===== config.mk =====
export PLATFORM = asap7
export DESIGN_NAME = mac_ctrl
export DESIGN_NICKNAME = d
export VERILOG_FILES = /design/src/rtl/mac_ctrl.sv
export SDC_FILE = /design/constraint.sdc
export NUM_CORES = 1
export LEC_CHECK = 0
export ABC_AREA = 1
export BUFFER_PORTS_ARGS = -buffer_cell BUFx3_ASAP7_75t_R
export CAP_MARGIN = 20
export CORE_MARGIN = 2
export CORE_UTILIZATION = 35
export CORNER = WC
export CTS_CLUSTER_DIAMETER = 40
export DETAILED_ROUTE_END_ITERATION = 10
export HOLD_SLACK_MARGIN = 15.0
export SYNTH_ARGS = -nofsm -noshare
export SYNTH_HDL_FRONTEND = slang
export SYNTH_SLANG_ARGS = --single-unit
export TNS_END_PERCENT = 50

===== constraint.sdc =====
# times in ps, capacitances in fF
create_clock -name clk -period 430 [get_ports clk]
set_clock_uncertainty 20 [all_clocks]
set_input_delay 43 -clock clk [delete_from_list [all_inputs] [get_ports clk]]
set_output_delay 43 -clock clk [all_outputs]
set_load 10 [all_outputs]

===== src/rtl/mac_ctrl.sv =====
// mac_ctrl: sequencer for one matrix pass through the MAC datapath.
//
// A start request loads the X rows (load_req/load_ack handshake). The
// datapath then runs for exactly 32 enabled cycles. It is split into four
// groups of 8 cycles. After each group the four accumulators MU1..MU4 are
// captured and drained into result memory as four consecutive writes.
// Once the last group has drained, done pulses and the block returns to idle.
//
// Ports
//   clk                 in   1   sole clock, rising edge
//   rst                 in   1   synchronous active-high reset
//   start               in   1   process one matrix (seen only in IDLE)
//   busy                out  1   high in every state except IDLE
//   done                out  1   one-cycle pulse at end of matrix
//   load_req            out  1   request input buffer load
//   load_ack            in   1   input buffer ready (seen only in LOAD)
//   ALU_en              out  1   MAC datapath enable
//   four_results_ready  in   1   datapath group-end flag
//   all_results_ready   in   1   datapath matrix-end flag
//   MU1..MU4            in   18  datapath accumulators
//   res_we              out  1   result-memory write strobe
//   res_addr            out  4   result word address (0 when idle)
//   res_wdata           out  18  result word (0 when idle)
//   seq_err             out  1   sticky datapath-sequence error
//
// Configuration macro: MAC_CTRL_CLIP_EN
//   When defined, each result word is saturated to 65535.
//   When undefined, the full 18-bit accumulator value is written.

module mac_ctrl (
    input  logic        clk,
    input  logic        rst,
    input  logic        start,
    output logic        busy,
    output logic        done,
    output logic        load_req,
    input  logic        load_ack,
    output logic        ALU_en,
    input  logic        four_results_ready,
    input  logic        all_results_ready,
    input  logic [17:0] MU1,
    input  logic [17:0] MU2,
    input  logic [17:0] MU3,
    input  logic [17:0] MU4,
    output logic        res_we,
    output logic [3:0]  res_addr,
    output logic [17:0] res_wdata,
    output logic        seq_err
);

    typedef enum logic [2:0] {IDLE, LOAD, COMPUTE, FLUSH, DONE} state_t;

    state_t           state_q, state_d;
    logic [4:0]       k_q, k_d;
    logic             capPend_q, capPend_d;
    logic [3:0][17:0] hold_q, hold_d;
    logic [1:0]       g_q, g_d;
    logic [1:0]       grpNext_q, grpNext_d;
    logic             draining_q, draining_d;
    logic [1:0]       row_q, row_d;
    logic             seqErr_q, seqErr_d;
    logic [17:0]      rowWord;
    logic [17:0]      outWord;

    // State register and all datapath-control registers.
    always_ff @(posedge clk) begin
        if (rst) begin
            state_q    <= IDLE;
            k_q        <= '0;
            capPend_q  <= 1'b0;
            hold_q     <= '0;
            g_q        <= '0;
            grpNext_q  <= '0;
            draining_q <= 1'b0;
            row_q      <= '0;
            seqErr_q   <= 1'b0;
        end else begin
            state_q    <= state_d;
            k_q        <= k_d;
            capPend_q  <= capPend_d;
            hold_q     <= hold_d;
            g_q        <= g_d;
            grpNext_q  <= grpNext_d;
            draining_q <= draining_d;
            row_q      <= row_d;
            seqErr_q   <= seqErr_d;
        end
    end

    // Next-state logic.
    // Capture and drain timing follows the fixed k schedule, not the
    // incoming flags. A misbehaving datapath can therefore only raise
    // seq_err. It never changes the number of writes or the latency.
    always_comb begin
        state_d    = state_q;
        k_d        = k_q;
        capPend_d  = 1'b0;
        hold_d     = hold_q;
        g_d        = g_q;
        grpNext_d  = grpNext_q;
        draining_d = draining_q;
        row_d      = row_q;
        seqErr_d   = seqErr_q;

        // A drain writes rows 0..3 on four consecutive cycles.
        if (draining_q) begin
            row_d = row_q + 2'd1;
            if (row_q == 2'd3) begin
                draining_d = 1'b0;
            end
        end

        // The cycle after a group end, latch the accumulators.
        // Start draining that group on the following cycle.
        if (capPend_q) begin
            hold_d     = {MU4, MU3, MU2, MU1};
            g_d        = grpNext_q;
            grpNext_d  = grpNext_q + 2'd1;
            draining_d = 1'b1;
            row_d      = 2'd0;
        end

        case (state_q)
            IDLE: begin
                if (start) begin
                    state_d   = LOAD;
                    grpNext_d = 2'd0;
                end
            end
            LOAD: begin
                if (load_ack) begin
                    state_d = COMPUTE;
                    k_d     = 5'd0;
                end
            end
            COMPUTE: begin
                // Flag the datapath if its group-end or matrix-end signal
                // arrives on the wrong cycle or does not arrive at all.
                if ((four_results_ready != (k_q[2:0] == 3'd7)) ||
                    (all_results_ready  != (k_q == 5'd31))) begin
                    seqErr_d = 1'b1;
                end
                capPend_d = (k_q[2:0] == 3'd7);
                k_d       = k_q + 5'd1;
                if (k_q == 5'd31) begin
                    state_d = FLUSH;
                end
            end
            FLUSH: begin
                if (draining_q && (row_q == 2'd3) && !capPend_q) begin
                    state_d = DONE;
                end
            end
            DONE: begin
                state_d = IDLE;
            end
            default: begin
                state_d = IDLE;
            end
        endcase
    end

    // Output decode. The result bus is forced to zero whenever no write
    // is in progress.
    always_comb begin
        rowWord = hold_q[row_q];
`ifdef MAC_CTRL_CLIP_EN
        outWord = (rowWord > 18'd65535) ? 18'd65535 : rowWord;
`else
        outWord = rowWord;
`endif
        busy      = (state_q != IDLE);
        done      = (state_q == DONE);
        load_req  = (state_q == LOAD);
        ALU_en    = (state_q == COMPUTE);
        seq_err   = seqErr_q;
        res_we    = draining_q;
        res_addr  = draining_q ? {g_q, row_q} : 4'd0;
        res_wdata = draining_q ? outWord : 18'd0;
    end

endmodule


===== asap7_excerpts/config.mk =====
# Excerpt of asap7/config.mk
# A value set with ?= is a default, which the design's own settings replace.
export DONT_USE_CELLS          = *x1p*_ASAP7* *xp*_ASAP7*
export DONT_USE_CELLS          += SDF* ICG*
export IO_PLACER_H             ?= M4
export IO_PLACER_V             ?= M5
export PLACE_DENSITY ?= 0.60
export MIN_ROUTING_LAYER       ?= M2
export MIN_CLK_ROUTING_LAYER   ?= M4
export MAX_ROUTING_LAYER       ?= M7

===== asap7_excerpts/tech.lef =====
# Excerpt of asap7/lef/asap7_tech_1x_201209.lef
LAYER M1
  TYPE ROUTING ;
  DIRECTION VERTICAL ;
  PITCH 0.036 ;
  WIDTH 0.018 ;
END M1
LAYER M2
  TYPE ROUTING ;
  DIRECTION HORIZONTAL ;
  WIDTH 0.018 ;
  PITCH 0.045 0.036 ;
END M2
LAYER M3
  TYPE ROUTING ;
  DIRECTION VERTICAL ;
  PITCH 0.036 ;
  WIDTH 0.018 ;
END M3
LAYER M4
  TYPE ROUTING ;
  DIRECTION HORIZONTAL ;
  PITCH 0.048 ;
  WIDTH 0.024 ;
END M4
LAYER M5
  TYPE ROUTING ;
  DIRECTION VERTICAL ;
  PITCH 0.048 ;
  WIDTH 0.024 ;
END M5
LAYER M6
  TYPE ROUTING ;
  DIRECTION HORIZONTAL ;
  PITCH 0.064 ;
  WIDTH 0.032 ;
END M6
LAYER M7
  TYPE ROUTING ;
  DIRECTION VERTICAL ;
  PITCH 0.064 ;
  WIDTH 0.032 ;
  TYPE ROUTING ;
  DIRECTION VERTICAL ;
END M7
# Excerpt of asap7/lef/asap7sc7p5t_28_R_1x_220121a.lef
SITE asap7sc7p5t
  CLASS CORE ;
  SIZE 0.054 BY 0.270 ;
END asap7sc7p5t

===== asap7_excerpts/setRC.tcl =====
# Excerpt of asap7/setRC.tcl
# Resistance in kohm and capacitance in fF, per um of wire. Final timing uses extracted values instead.
set_layer_rc -layer M2 -resistance 4.62311E-02 -capacitance 1.84542E-01
set_layer_rc -layer M3 -resistance 3.63251E-02 -capacitance 1.53955E-01
set_layer_rc -layer M4 -resistance 2.03083E-02 -capacitance 1.89434E-01
set_layer_rc -layer M5 -resistance 1.93005E-02 -capacitance 1.71593E-01
set_layer_rc -layer M6 -resistance 1.18619E-02 -capacitance 1.76146E-01
set_layer_rc -layer M7 -resistance 1.25311E-02 -capacitance 1.47030E-01
set_wire_rc -signal -resistance 3.23151E-02 -capacitance 1.73323E-01
set_wire_rc -clock -resistance 5.13971E-02 -capacitance 1.44549E-01

===== asap7_excerpts/cells.lib =====
/* Excerpt of the cell library that the flow read, with its values unchanged. It holds, for a
   selection of cell families, the type with the most instances after synthesis of the first run. It
   also covers part of the worst setup path after synthesis of the first run. Delay tables are given
   for some arcs of that path. Units and nominal conditions, the same in each file, are given once.
   Everything else is left out. */
/* asap7/lib/NLDM/asap7sc7p5t_INVBUF_RVT_SS_nldm_220122.lib.gz */
library (asap7sc7p5t_INVBUF_RVT_SS_nldm_211120) {
  delay_model : table_lookup;
  capacitive_load_unit (1,ff);
  leakage_power_unit : "1pW";
  time_unit : "1ps";
  voltage_unit : "1V";
  nom_temperature : 100;
  nom_voltage : 0.63;
  operating_conditions (PVT_0P63V_100C) {
    process : 1;
    temperature : 100;
    voltage : 0.63;
  }
  lu_table_template (delay_template_7x7_x1) {
    variable_1 : input_net_transition;
    variable_2 : total_output_net_capacitance;
  }
  cell (BUFx2_ASAP7_75t_R) {
    area : 0.0729;
    leakage_power () {
      value : 1885.9;
    }
    pin (Y) {
      direction : output;
      function : "A";
      max_capacitance : 92.16;
    }
    pin (A) {
      direction : input;
      capacitance : 0.5065;
      rise_capacitance : 0.5065;
      fall_capacitance : 0.506375;
    }
  }
  cell (INVx1_ASAP7_75t_R) {
    area : 0.04374;
    pin (Y) {
      direction : output;
      function : "!A";
      max_capacitance : 46.08;
      timing () {
        related_pin : "A";
        timing_sense : negative_unate;
        timing_type : combinational;
        cell_rise (delay_template_7x7_x1) {
          index_1 ("5, 10, 20, 40, 80, 160, 320");
          index_2 ("0.72, 1.44, 2.88, 5.76, 11.52, 23.04, 46.08");
          values ( \
            "9.93603, 14.6233, 23.8787, 42.3144, 79.1168, 152.711, 299.817", \
            "11.7055, 16.4251, 25.6911, 44.1006, 80.8881, 154.471, 301.598", \
            "15.21, 20.0288, 29.3156, 47.7034, 84.4857, 158.116, 305.027", \
            "20.1677, 26.8262, 36.9058, 55.3468, 92.0173, 165.379, 312.396", \
            "26.7299, 36.0015, 49.924, 70.5385, 107.323, 180.453, 327.172", \
            "35.0102, 47.861, 67.3146, 96.2208, 137.845, 211.234, 357.597", \
            "45.5214, 63.2034, 89.6068, 130.32, 188.379, 272.288, 419.513" \
          );
        }
      }
    }
    pin (A) {
      direction : input;
      capacitance : 0.578766;
      rise_capacitance : 0.578766;
      fall_capacitance : 0.578112;
    }
  }
}
/* asap7/lib/NLDM/asap7sc7p5t_OA_RVT_SS_nldm_211120.lib.gz */
library (asap7sc7p5t_OA_RVT_SS_nldm_211120) {
  lu_table_template (delay_template_7x7_x1) {
    variable_1 : input_net_transition;
    variable_2 : total_output_net_capacitance;
  }
  cell (OA21x2_ASAP7_75t_R) {
    area : 0.10206;
    leakage_power () {
      value : 2495.68;
    }
    pin (Y) {
      direction : output;
      function : "(A1 * B) + (A2 * B)";
      max_capacitance : 92.16;
      timing () {
        related_pin : "A1";
        timing_sense : positive_unate;
        timing_type : combinational;
        cell_fall (delay_template_7x7_x1) {
          index_1 ("5, 10, 20, 40, 80, 160, 320");
          index_2 ("1.44, 2.88, 5.76, 11.52, 23.04, 46.08, 92.16");
          values ( \
            "36.3496, 41.6444, 50.326, 65.4204, 93.859, 149.856, 261.464", \
            "37.5927, 42.8843, 51.5694, 66.707, 95.1537, 151.156, 262.763", \
            "39.8877, 45.1951, 53.8744, 69.0198, 97.4958, 153.471, 265.095", \
            "44.634, 49.9064, 58.593, 73.675, 102.134, 158.12, 269.721", \
            "52.34, 57.9114, 66.7817, 82.0701, 110.547, 166.51, 277.919", \
            "63.6196, 69.3167, 78.7831, 94.3901, 123.102, 179.091, 290.639", \
            "78.4419, 84.8605, 94.8235, 111.069, 140.155, 196.44, 308.087" \
          );
        }
      }
    }
    pin (A1) {
      direction : input;
      capacitance : 0.513005;
      rise_capacitance : 0.508331;
      fall_capacitance : 0.513005;
    }
    pin (A2) {
      direction : input;
      capacitance : 0.542924;
      rise_capacitance : 0.542924;
      fall_capacitance : 0.542145;
    }
    pin (B) {
      direction : input;
      capacitance : 0.531608;
      rise_capacitance : 0.531608;
      fall_capacitance : 0.525547;
    }
  }
}
/* asap7/lib/NLDM/asap7sc7p5t_SEQ_RVT_SS_nldm_220123.lib */
library (asap7sc7p5t_SEQ_RVT_SS_nldm_220123) {
  lu_table_template (delay_template_7x7) {
    variable_1 : input_net_transition;
    variable_2 : total_output_net_capacitance;
  }
  cell (DFFHQNx1_ASAP7_75t_R) {
    area : 0.2916;
    leakage_power () {
      value : 3148.24;
    }
    pin (QN) {
      direction : output;
      function : "IQN";
      max_capacitance : 46.08;
      timing () {
        related_pin : "CLK";
        timing_sense : non_unate;
        timing_type : rising_edge;
        cell_fall (delay_template_7x7) {
          index_1 ("5, 10, 20, 40, 80, 160, 320");
          index_2 ("0.72, 1.44, 2.88, 5.76, 11.52, 23.04, 46.08");
          values ( \
            "68.9433, 77.2515, 90.3294, 109.369, 140.568, 197.644, 309.42", \
            "70.7562, 79.0601, 92.1511, 111.196, 142.39, 199.458, 311.233", \
            "74.375, 82.6789, 95.7604, 114.813, 145.952, 203.077, 314.854", \
            "81.2066, 89.5065, 102.591, 121.647, 152.842, 209.916, 321.694", \
            "91.8459, 100.137, 113.216, 132.27, 163.476, 220.554, 332.333", \
            "106.723, 115.02, 128.135, 147.19, 178.431, 235.508, 347.295", \
            "127.73, 135.986, 149.019, 168.13, 199.333, 256.593, 368.331" \
          );
        }
      }
    }
    pin (CLK) {
      direction : input;
      capacitance : 0.446638;
      rise_capacitance : 0.446567;
      fall_capacitance : 0.446638;
    }
    pin (D) {
      direction : input;
      capacitance : 0.524726;
      rise_capacitance : 0.524726;
      fall_capacitance : 0.518657;
    }
    ff (IQN,IQNN) {
      clocked_on : "CLK";
      next_state : "!D";
    }
  }
}

---- After elaboration in Yosys (flattened, before gate mapping) ----
Index checks and enable logic that the tools add are counted.
word-level totals
  input port bits ......................... 78
  output and inout bits ................... 28
  register bits ........................... 89
  memory bits (writable) .................. 0
  bits in latches ......................... 0
  memory bits (read-only) ................. 0
  memories kept ........................... 0
cells by class
  order comparisons ....................... 1
  shift-type cells ........................ 0
  $add $sub $neg .......................... 3
  reduce and logical (&&, ||, !) cells .... 12
  div/mod/pow operators ................... 0
  multiply operators ...................... 0
  muxes and demuxes ....................... 17
  equal/unequal tests ..................... 13
  bitwise logic cells ..................... 1
operator list
  kind                                                                          count
  18-bit binary-select mux with 2-bit select                                    1
  18-bit two-way mux                                                            2
  3-bit two-way mux                                                             4
  3-bit case mux with 4 select lines                                            1
  5-bit case mux with 2 select lines                                            1
  3-bit by 2-bit equality test with 1-bit output, second input constant         2
  3-bit equality test, second input constant                                    2
  2-bit two-way mux                                                             3
  5-bit by 1-bit adder with 5-bit output, second input constant                 1
  5-bit equality test, second input constant                                    1
  5-bit two-way mux                                                             1
  2-bit by 1-bit adder with 2-bit output, second input constant                 2
  4-bit two-way mux                                                             1
  2-bit by 1-bit != test with 1-bit output, second input constant               2
  2-bit != test, second input constant                                          2
  2-bit AND reduction                                                           2
  4-bit AND reduction                                                           1
  2-bit OR reduction                                                            2
  3-bit by 1-bit equality test with 1-bit output, second input constant         1
  3-bit logical NOT                                                             1
  2-bit by 3-bit less-than comparator with 1-bit output, second input constant  1
  1-bit two-way mux                                                             3
  3-bit nonzero test                                                            1
  2-bit equality test, second input constant                                    1
  6 further kinds                                                               8

---- Depth between registers and ports, before layout ----
Gate-level depths: netlist of the first run.
  depth in word-level cells ............... 5
  mapped depth ............................ 7
  mapped depth without buffers ............ 7

---- Worst setup path after synthesis of the first run ----
Ideal clock, no wire load.
  path type ............................... register to output
  start point ............................. register row_q[0]
  end point ............................... output res_wdata[10]
  path slack .............................. 48.6 ps
  arrival time ............................ 318.4 ps
  stages on the path, launching flop included .. 6
  cells stage by stage .................... DFFHQNx1 -> INVx1 -> NOR2x1 -> BUFx2 -> AO22x1 -> OA21x2
between the ends
  word-level cells in the longest chain between the ends .. 3
RTL lines
  element                                     line  source
  start, declared                             60    logic [1:0] row_q, row_d;
  start signal, assigned                      85    row_q <= row_d;
  18-bit binary-select mux with 2-bit select  166   rowWord = hold_q[row_q];
  18-bit two-way mux (implied by the code)    166
  18-bit two-way mux                          179   res_wdata = draining_q ? outWord : 18'd0;
  end, declared                               47    output logic [17:0] res_wdata,
Every way passes these cells. The select of a mux whose other input is x is not followed.

---- Final worst setup path of the first run ----
  start point ............................. register row_q[1]
  end point ............................... output res_wdata[17]
Same word-level chain as after synthesis.

---- Use of the excerpt's cells after synthesis of the first run ----
instances and area
  cell type                      count  total area (µm²)
  OA21x2                         96     9.798
  DFFHQNx1                       89     25.952
  BUFx2                          62     4.520
  INVx1                          51     2.231
  types not in the excerpt (23)  207    22.278
  total                          505    64.779

---- Slew, load and delay along the worst setup path after synthesis of the first run ----
Ideal clock, no wire load.
start of the path
  path type ............................... register to output
  clock arrival at the launching flip-flop .. 0.0 ps
arc by arc
  cell type  arc        edges         slew at the input (ps)  load (fF)  arc delay (ps)  arrival at the output (ps)
  DFFHQNx1   CLK to QN  rise to fall  0.0                     3.52       92.7            92.7
  INVx1      A to Y     fall to rise  60.9                    1.54       32.5            125.2
  NOR2x1     B to Y     rise to fall  38.8                    3.43       36.2            161.3
  BUFx2      A to Y     fall to fall  54.5                    3.65       50.9            212.2
  AO22x1     B1 to Y    fall to fall  26.6                    0.51       42.1            254.3
  OA21x2     A1 to Y    fall to fall  15.8                    10.00      64.0            318.4
at the end point
  arrival time ............................ 318.4 ps
  data required time ...................... 367.0 ps
  path slack .............................. 48.6 ps

==> impl_metrics.yaml, run 1 <==
final_layout:
  drive_gt1_share_pct: 63.0
  register_area_um2: 26.0
  final_common_cell: "BUFx2"
  insertedDiodeCount: 0
  final_util_pct: 49.5
  multi_input_area_um2: 30.7
  fill_cells: 917
  mostFrequentLayoutCells: "BUFx2 (163), OA21x2 (96), BUFx3 (91)"
  area_growth_pct: 36.6
  nets: 803
die:
  fp-row-count: 49
  pin_count: 106
  coreArea_um2: 179
  die_h_um: 17.6
  fp.dieW_um: 17.6
  start_util_pct: 36.3
  die-area_um2: 310
synthesis:
  synthCells: 505
  yosys_warnings: 1
  synthesis.nets: 583
  async_flop_share_pct: 0
  synth_top_area_cell: "DFFHQNx1"
  ys_ff_latch: 89
  yosysSeqAreaShare_pct: 40.1
  yosys_most_used_dff: "DFFHQNx1"
  synth_area_um2: 64.8
  synth_top_cell_area_share_pct: 40.1
  yosys.cell_types.count: 27
  synth_top_cells_by_area: "DFFHQNx1 (40%), OA21x2 (15%), BUFx2 (7.0%)"
  syn_avg_cell_area_um2: 0.128
sta:
  rsz0062_at_grt: "true"
  drv_slew: 0
  whs_ps: 21.7
  fin_crit_sh_pct: 109
  finalCriticalPeriod_ps: 470
  hold_viol_final: 0
  max_freq_ghz: 2.13
  setup_viol: 18
  worst_slack_ps: -39.6
  worst_pin_slew_ps: 169
  relSlewSlack_pct: 47.3
grt:
  grt_max_degree: 62
  grt_pass1_vias: 4938
  grt_pass1_wl_um: 2530
  overflow: 0
  track_usage_pct: 6.40
worst_setup_path:
  worst_path_most_repeated_cell: "BUFx6f"
  r2r_slack_ps: 16
  cpPeakStageDelay_ps: 105
  cp-end-kind: "output pin"
  critPathTopFamily: "flip-flops"
  ff2ff_path_depth: 8
  cp_max_fo: 10
  r2r-start: "row_q[1]"
  cp.required_ps: 367
  crit_arrival_ps: 407
  regToRegEndpoint: "state_q[0]"
  slowest_stage: "DFFHQNx1"
  path_cells: "INVx2, BUFx6f, AO21x1, AOI21x1, OA21x2, BUFx6f"
  cp-start-kind: "flop"
  critPathKind: "flop to output pin"
  crit_buf_inv: 3
power:
  power_density_nw_per_um2: 5430
  p_leak_nw: 1340
  vdd_ir_drop_max_mv: 2.02
clocking:
  clock_sinks: 89
  root_buffer: "BUFx4"
  numCtsBuffers: 9
  insertion_delay_ps: 97
  htreeDepth: 3
  cts_buffer_depth: 2
  cts_tree: "done"
  clk_pin_slew_ps: 42
routing:
  vias: 5105
  post_drt_via_cell_ratio: 6.17
  drc: 0
  drt_iter0_drc: 37
  wl_um: 1620
  drt.antenna.violating_nets: 0
  first_pass_iters: 3
  wl_per_cell_um: 1.95
worst_hold_path:
  min_to: "hold_q[30]"
  min_path_type: "primary input to flop"
  holdPathStages: 4
  min_from: "MU2[12]"
placed_design:
  gp_congestion: 0.587
  io_buffers: 105
  hpwl_um: 1190
run_status:
  violations: "negative setup slack"
  status: "finished with violations"
run:
  maxCapViolCount: 0
## power by group
part / leakage (nW) / internal, W / total, W / switching, W
clock network: 45.6 / 0.0000841 / 0.000149 / 0.0000652
logic: 1070 / 0.0000609 / 0.000124 / 0.0000625
registers: 225 / 0.000199 / 0.000206 / 0.00000674
## cell type report
class                           count  area share [%]
Timing Repair Buffer              282            27.0
Sequential cell                    89            29.4
Clock buffer                       15            2.65
Tap cell                           98            3.23
Multi-Input combinational cell    289            34.7
Clock inverter                      1          0.0824
Inverter                           54            2.95
## cells by family (layout without fill, tap and decap cells)
kind of cell / count (synthesis) / count (layout) / share of synthesized area, %
buffers and inverters: 128 / 352 / 12.8
AOI/OAI and AO/OA: 205 / 205 / 34.1
xor gates and xnor gates: 4 / 4 / 0.990
DFF: 89 / 89 / 40.1
and+or+nand+nor: 79 / 80 / 12.1
## worst reg2reg max path, stage by stage (launching register included)
cell and delay [ps]:
DFFHQNx1 105, BUFx6f 43, NOR2x2 30, BUFx2 39, AND2x2 31, AO21x2 47, AND2x2 36, AOI21x1 17
BUFx2 31
## sequential cells by signal, summed over array words and instances, names as in the netlist
| signal | cells |
|---|---|
| seq_err | 1 |
| g_q | 2 |
| res_we | 1 |
| state_q | 3 |
| capPend_q | 1 |
| row_q | 2 |
| grpNext_q | 2 |
| k_q | 5 |
| hold_q | 72 |
## worst max-delay path by stage
| stage | from | slack, ps | to | cells after the start |
|---|---|---|---|---|
| after floorplan | row_q[0] | 49 | res_wdata[10] | 5 |
| after detailed placement | row_q[0] | 33 | state_q[1] | 6 |
| after CTS | row_q[1] | -41 | res_wdata[10] | 6 |
| after global routing | row_q[1] | -56 | res_wdata[10] | 6 |
| after global placement | row_q[0] | 38 | res_wdata[17] | 5 |
| final | row_q[1] | -40 | res_wdata[17] | 6 |
## synthesized netlist by cell type, types with 3 or more instances
cell type and number:
AOI21x1 25, OA211x2 37, NOR2x1 14, BUFx2 62
OAI21x1 3, NOR2x2 3, AND2x4 5, BUFx3 8
NAND3x1 3, DFFHQNx1 89, OA21x2 96, AND3x1 4
AO21x1 25, NAND2x1 44, AO22x1 19, INVx1 51
## routing by layer
layer | wire length (µm) | GRT usage (%) | share of wire [%]
M6 | 0 | 0 | 0
M7 | 0 | 0 | 0
M3 | 761 | 12.6 | 47
M2 | 623 | 13.7 | 39
M5 | 85 | 2.27 | 5.3
M4 | 146 | 2.58 | 9.0
## metrics by stage
step | worst slack (ps) | area (µm²) | power [W] | std cells | TNS [ps]
final | -39.6 | 88.5 | 0.000480 | 828 | -624
after floorplan | 48.6 | 64.8 | 0.000292 | 505 | 0
after global placement | 37.9 | 72.5 | 0.000315 | 648 | 0
after CTS | -41.3 | 86.6 | 0.000477 | 804 | -668
after global routing | -55.9 | 88.5 | 0.000493 | 828 | -949
after detailed placement | 32.5 | 72.5 | 0.000315 | 648 | 0
## what timing repair did
| item | in CTS | in global routing |
|---|---|---|
| endpoints found under the setup margin | 20 | 22 |
| hold buffers | 135 | 24 |
| setup buffers | 3 | 0 |
| pin swaps | 2 | 2 |
| gates resized for setup | 50 | 6 |
| cloned | 2 | 0 |
| endpoints found under the hold margin | 88 | 14 |
(Power assumes the default switching activity.)
==> run 2, diff against run 1 <==
--- a/config.mk
+++ b/config.mk
@@ -11,6 +11,7 @@
 export CORE_MARGIN = 2
 export CORE_UTILIZATION = 35
 export CORNER = WC
+export CTS_BUF_LIST = BUFx4_ASAP7_75t_R BUFx8_ASAP7_75t_R
 export CTS_CLUSTER_DIAMETER = 40
 export DETAILED_ROUTE_END_ITERATION = 10
 export HOLD_SLACK_MARGIN = 15.0
==> run 2 against run 1 <==
Compared with the run above: the flow still finishes with violations (negative setup slack); register-to-register slack is essentially flat; utilization shrank 0.37 points; total power shrank 7.0%; wire length grew 0.19%; clock power shrank 22%; critical path depth is the same.
==> impl_metrics.yaml, run 2 (synthesis gave the netlist of run 1 again) <==
die:
  coreArea_um2: 179
  pin_count: 106
  start_util_pct: 36.3
  fp.dieW_um: 17.6
  die_h_um: 17.6
  fp-row-count: 49
  die-area_um2: 310
final_layout:
  mostFrequentLayoutCells: "BUFx2 (163), OA21x2 (96), BUFx3 (91)"
  area_growth_pct: 35.5
  largest_reg_flops: 72
  reg_top3: "hold_q: 72 flops, k_q: 5 flops, state_q: 3 flops"
  drive_gt1_share_pct: 63.2
  stdcell_count: 828
  regMostFlops: "hold_q"
  final_common_cell: "BUFx2"
  insertedDiodeCount: 0
  nets: 803
sta:
  worst_pin_slew_ps: 164
  whs_ps: 22.3
  setup_viol: 18
  drv_slew: 0
  worst_slack_ps: -36.7
  finalCriticalPeriod_ps: 467
  relSlewSlack_pct: 48.9
  hold_viol_final: 0
  rsz0062_at_grt: "true"
  fin_crit_sh_pct: 109
  max_freq_ghz: 2.14
clocking:
  numCtsBuffers: 9
  clk_pin_slew_ps: 44
  htreeDepth: 3
  insertion_delay_ps: 97
  clock_sinks: 89
  cts_buffer_depth: 2
  root_buffer: "BUFx4"
  cts_tree: "done"
grt:
  track_usage_pct: 6.40
  grt_pass1_wl_um: 2530
  grt_pass1_vias: 4928
  grt_max_degree: 62
  overflow: 0
power:
  pwr-share-clk_pct: 25.9
  p_seq_share_pct: 46.2
  power_density_nw_per_um2: 5080
  switchingPower_w: 0.000134
  p_int_w: 0.000311
  pwr-share-comb_pct: 27.9
  p_leak_nw: 1330
  p_sw_share_pct: 30.0
  finalPower_w: 0.000446
  vdd_ir_drop_max_mv: 1.62
routing:
  wl_per_cell_um: 1.96
  drc: 0
  drt.antenna.violating_nets: 0
  post_drt_via_cell_ratio: 6.18
  vias: 5121
  wl_um: 1620
  drt_iter0_drc: 32
  first_pass_iters: 2
worst_setup_path:
  cp-end-kind: "output pin"
  cp.required_ps: 367
  crit_arrival_ps: 404
  cp-start-kind: "flop"
  critPathKind: "flop to output pin"
  cp_max_fo: 10
placed_design:
  gp_congestion: 0.587
  hpwl_um: 1190
  io_buffers: 105
  dp_cells: 648
worst_hold_path:
  min_path_type: "primary input to flop"
run:
  maxCapViolCount: 0
run_status:
  status: "finished with violations"
  violations: "negative setup slack"
-- run 2: cell count changes in the layout (fill, tap and decap cells not counted), moves of 2 or more --
cell and change:
INVx4 +2, BUFx4f -3, BUFx8 +3, BUFx24 -2
-- run 2: worst paths after layout --
path / from / endpoint / slack [ps] / cells past startpoint
worst max-delay path: row_q[1] / res_wdata[10] / -37 / 6
worst min-delay path: load_ack / k_q[2] / 22 / 6
worst max register to register: row_q[1] / state_q[0] / 18 / 8
worst min register to register: g_q[1] / g_q[1] / 57 / 1
-- run 2: what timing repair did --
action                                  CTS  global route
gates cloned                              2             0
setup buffers                             3             0
endpoints found under the hold margin    88            14
resized for setup                        50             7
endpoints found under the setup margin   20            22
hold buffers                            135            24
pin swaps                                 2             3
-- run 2: through the flow --
step	setup TNS (ps)	utilization [%]	setup slack [ps]	cell area, µm²
3_5_place_dp	0	40.6	32.5	72.5
2_1_floorplan	0	-	48.6	64.8
6_report	-614	49.2	-36.7	87.8
3_3_place_gp	0	40.6	37.9	72.5
5_1_grt	-951	49.2	-55.9	87.8
4_1_cts	-666	48.1	-41.2	85.9
-- run 2: area by class of cell --
class / count / area (µm²)
Clock buffer: 12 / 1.44
Tap cell: 98 / 2.86
Fill cell: 923 / 90.8
Timing Repair Buffer: 282 / 23.9
Clock inverter: 4 / 0.306
Inverter: 54 / 2.61
Sequential cell: 89 / 26.0
Multi-Input combinational cell: 289 / 30.7
-- run 2: per-layer routing --
metal  vias to the layer above  wire, µm  track usage [%]
M1                        2100         -                -
M7                           -         0                0
M4                          66       141             2.59
M5                           4        83             2.19
M2                        2733       632             13.7
M3                         218       762             12.7
M6                           0         0                0
-- run 2: power groups by stage --
stage / logic, W / clock network [W] / registers (W)
2_1_floorplan: 0.0000812 / 0 / 0.000211
3_3_place_gp: 0.000101 / 0 / 0.000214
3_5_place_dp: 0.000101 / 0 / 0.000214
4_1_cts: 0.000120 / 0.000117 / 0.000206
5_1_grt: 0.000131 / 0.000123 / 0.000206
6_report: 0.000124 / 0.000116 / 0.000206
-- run 2: critical path: stages, from the launching register on --
cell and delay (ps):
DFFHQNx1 104, INVx2 29, BUFx6f 37, AO21x1 38, AOI21x1 24, OA21x2 40, BUFx6f 34
==> run 3, diff against run 2 <==
--- a/config.mk
+++ b/config.mk
@@ -15,6 +15,7 @@
 export CTS_CLUSTER_DIAMETER = 40
 export DETAILED_ROUTE_END_ITERATION = 10
 export HOLD_SLACK_MARGIN = 15.0
+export PLACE_DENSITY = 0.57
 export SYNTH_ARGS = -nofsm -noshare
 export SYNTH_HDL_FRONTEND = slang
 export SYNTH_SLANG_ARGS = --single-unit
==> run 3 against run 2 <==
Compared with the run above: the flow still finishes with violations (negative setup slack); via count is 0.61% lower; worst setup slack worse by 5.7 ps; combinational power hardly changed; largest cell class unchanged.
==> impl_metrics.yaml, run 3 (synthesis gave the netlist of run 1 again) <==
final_layout:
  insertedDiodeCount: 0
  postLayoutCellArea_um2: 89.1
  nets: 820
  mostFrequentLayoutCells: "BUFx2 (176), OA21x2 (96), BUFx3 (91)"
  final_common_cell: "BUFx2"
  area_growth_pct: 37.5
  stdcell_count: 844
  largest_reg_flops: 72
  final_util_pct: 49.9
  drive_gt1_share_pct: 63.8
  regMostFlops: "hold_q"
  reg_top3: "hold_q: 72 flops, k_q: 5 flops, state_q: 3 flops"
worst_setup_path:
  regToRegEndpoint: "state_q[0]"
  r2r-start: "row_q[0]"
  critPathTopFamily: "flip-flops"
  cpPeakStageDelay_ps: 119
  crit_arrival_ps: 409
  r2r_slack_ps: 26
  slowest_stage: "DFFHQNx2"
  crit_buf_inv: 3
  ff2ff_path_depth: 7
  cp.required_ps: 367
  cp-start-kind: "flop"
  cp-end-kind: "output pin"
  worst_path_most_repeated_cell: "BUFx6f"
  critPathKind: "flop to output pin"
  cp_max_fo: 5
  path_cells: "INVx3, BUFx6f, AO21x1, AOI21x1, OA21x2, BUFx6f"
worst_hold_path:
  holdPathStages: 5
  min_from: "rst"
  min_path_type: "primary input to flop"
  min_to: "k_q[2]"
sta:
  worst_slack_ps: -42.4
  hold_viol_final: 0
  drv_slew: 0
  setup_viol: 18
  finalCriticalPeriod_ps: 472
  rsz0062_at_grt: "true"
  worst_pin_slew_ps: 165
  fin_crit_sh_pct: 110
  max_freq_ghz: 2.12
  relSlewSlack_pct: 48.5
grt:
  track_usage_pct: 6.34
  grt_max_degree: 64
  overflow: 0
  grt_pass1_wl_um: 2510
  grt_pass1_vias: 4933
die:
  die_h_um: 17.6
  start_util_pct: 36.3
  fp-row-count: 49
  die-area_um2: 310
  fp.dieW_um: 17.6
  pin_count: 106
  coreArea_um2: 179
routing:
  first_pass_iters: 4
  vias: 5090
  wl_um: 1640
  post_drt_via_cell_ratio: 6.03
  wl_per_cell_um: 1.94
  drt.antenna.violating_nets: 0
  drt_iter0_drc: 84
  drc: 0
clocking:
  insertion_delay_ps: 94
  clk_pin_slew_ps: 40
  clock_sinks: 89
  htreeDepth: 3
  cts_buffer_depth: 2
  cts_tree: "done"
  numCtsBuffers: 9
  root_buffer: "BUFx4"
run:
  maxCapViolCount: 0
power:
  p_leak_nw: 1350
  power_density_nw_per_um2: 4960
  vdd_ir_drop_max_mv: 2.05
run_status:
  violations: "negative setup slack"
  status: "finished with violations"
placed_design:
  place_area_um2: 72.5
  io_buffers: 105
  hpwl_um: 1170
  gp_congestion: 0.565
  dp_cells: 648
run 3: cell type report:
cell class                 count  area (µm²)
fill                         969        89.5
clock buffer                  11        1.20
sequential                    89        26.0
timing repair buffer         298        25.3
inverter                      54        2.62
tap                           98        2.86
multi-input combinational    290        30.8
clock inverter                 4       0.350
run 3: worst max-delay path by stage:
stage          cells past startpoint     start            end
6_report                           6  row_q[1]  res_wdata[10]
5_1_grt                            6  row_q[1]  res_wdata[15]
4_1_cts                            6  row_q[1]  res_wdata[10]
3_5_place_dp                       6  row_q[0]     state_q[1]
3_3_place_gp                       6  row_q[0]     state_q[1]
2_1_floorplan                      5  row_q[0]  res_wdata[10]
run 3: layer usage:
| layer | GRT usage, % | vias up | routed length [µm] |
|---|---|---|---|
| M1 | - | 2134 | - |
| M2 | 13.4 | 2666 | 641 |
| M3 | 12.5 | 232 | 770 |
| M4 | 2.97 | 58 | 148 |
| M5 | 2.06 | 0 | 76 |
| M6 | 0 | 0 | 0 |
| M7 | 0 | - | 0 |
run 3: repair_timing:
action / CTS / global route
hold buffers: 136 / 36
cloned: 4 / 1
setup endpoints to repair: 21 / 23
resized for setup: 57 / 9
setup buffers: 3 / 1
endpoints found under the hold margin: 88 / 28
pin swaps: 16 / 0
run 3: power by group:
part | total, W | internal, W | switching, W
Combinational | 0.000127 | 0.0000630 | 0.0000627
Sequential | 0.000206 | 0.000199 | 0.00000673
Clock | 0.000109 | 0.0000428 | 0.0000658
Total | 0.000442 | 0.000305 | 0.000135
run 3: stage by stage:
| step | hold slack [ps] | total power, W | setup TNS [ps] | setup slack, ps |
|---|---|---|---|---|
| finish | 18.3 | 0.000442 | -698 | -42.4 |
| global route | 14.5 | 0.000456 | -1030 | -59.9 |
| CTS | -21.3 | 0.000438 | -877 | -51.6 |
| detailed placement | 60.3 | 0.000316 | 0 | 21.8 |
| global placement | 58.4 | 0.000315 | 0 | 27.7 |
| floorplan | 45.0 | 0.000292 | 0 | 48.6 |
run 3: worst reg2reg max path, stage by stage, from the launching register on:
cell and delay, ps:
DFFHQNx1 103, BUFx6f 48, NOR2x2 37, AND2x2 43, AO21x1 49, AND2x2 41
AOI21x1 15, BUFx2 30
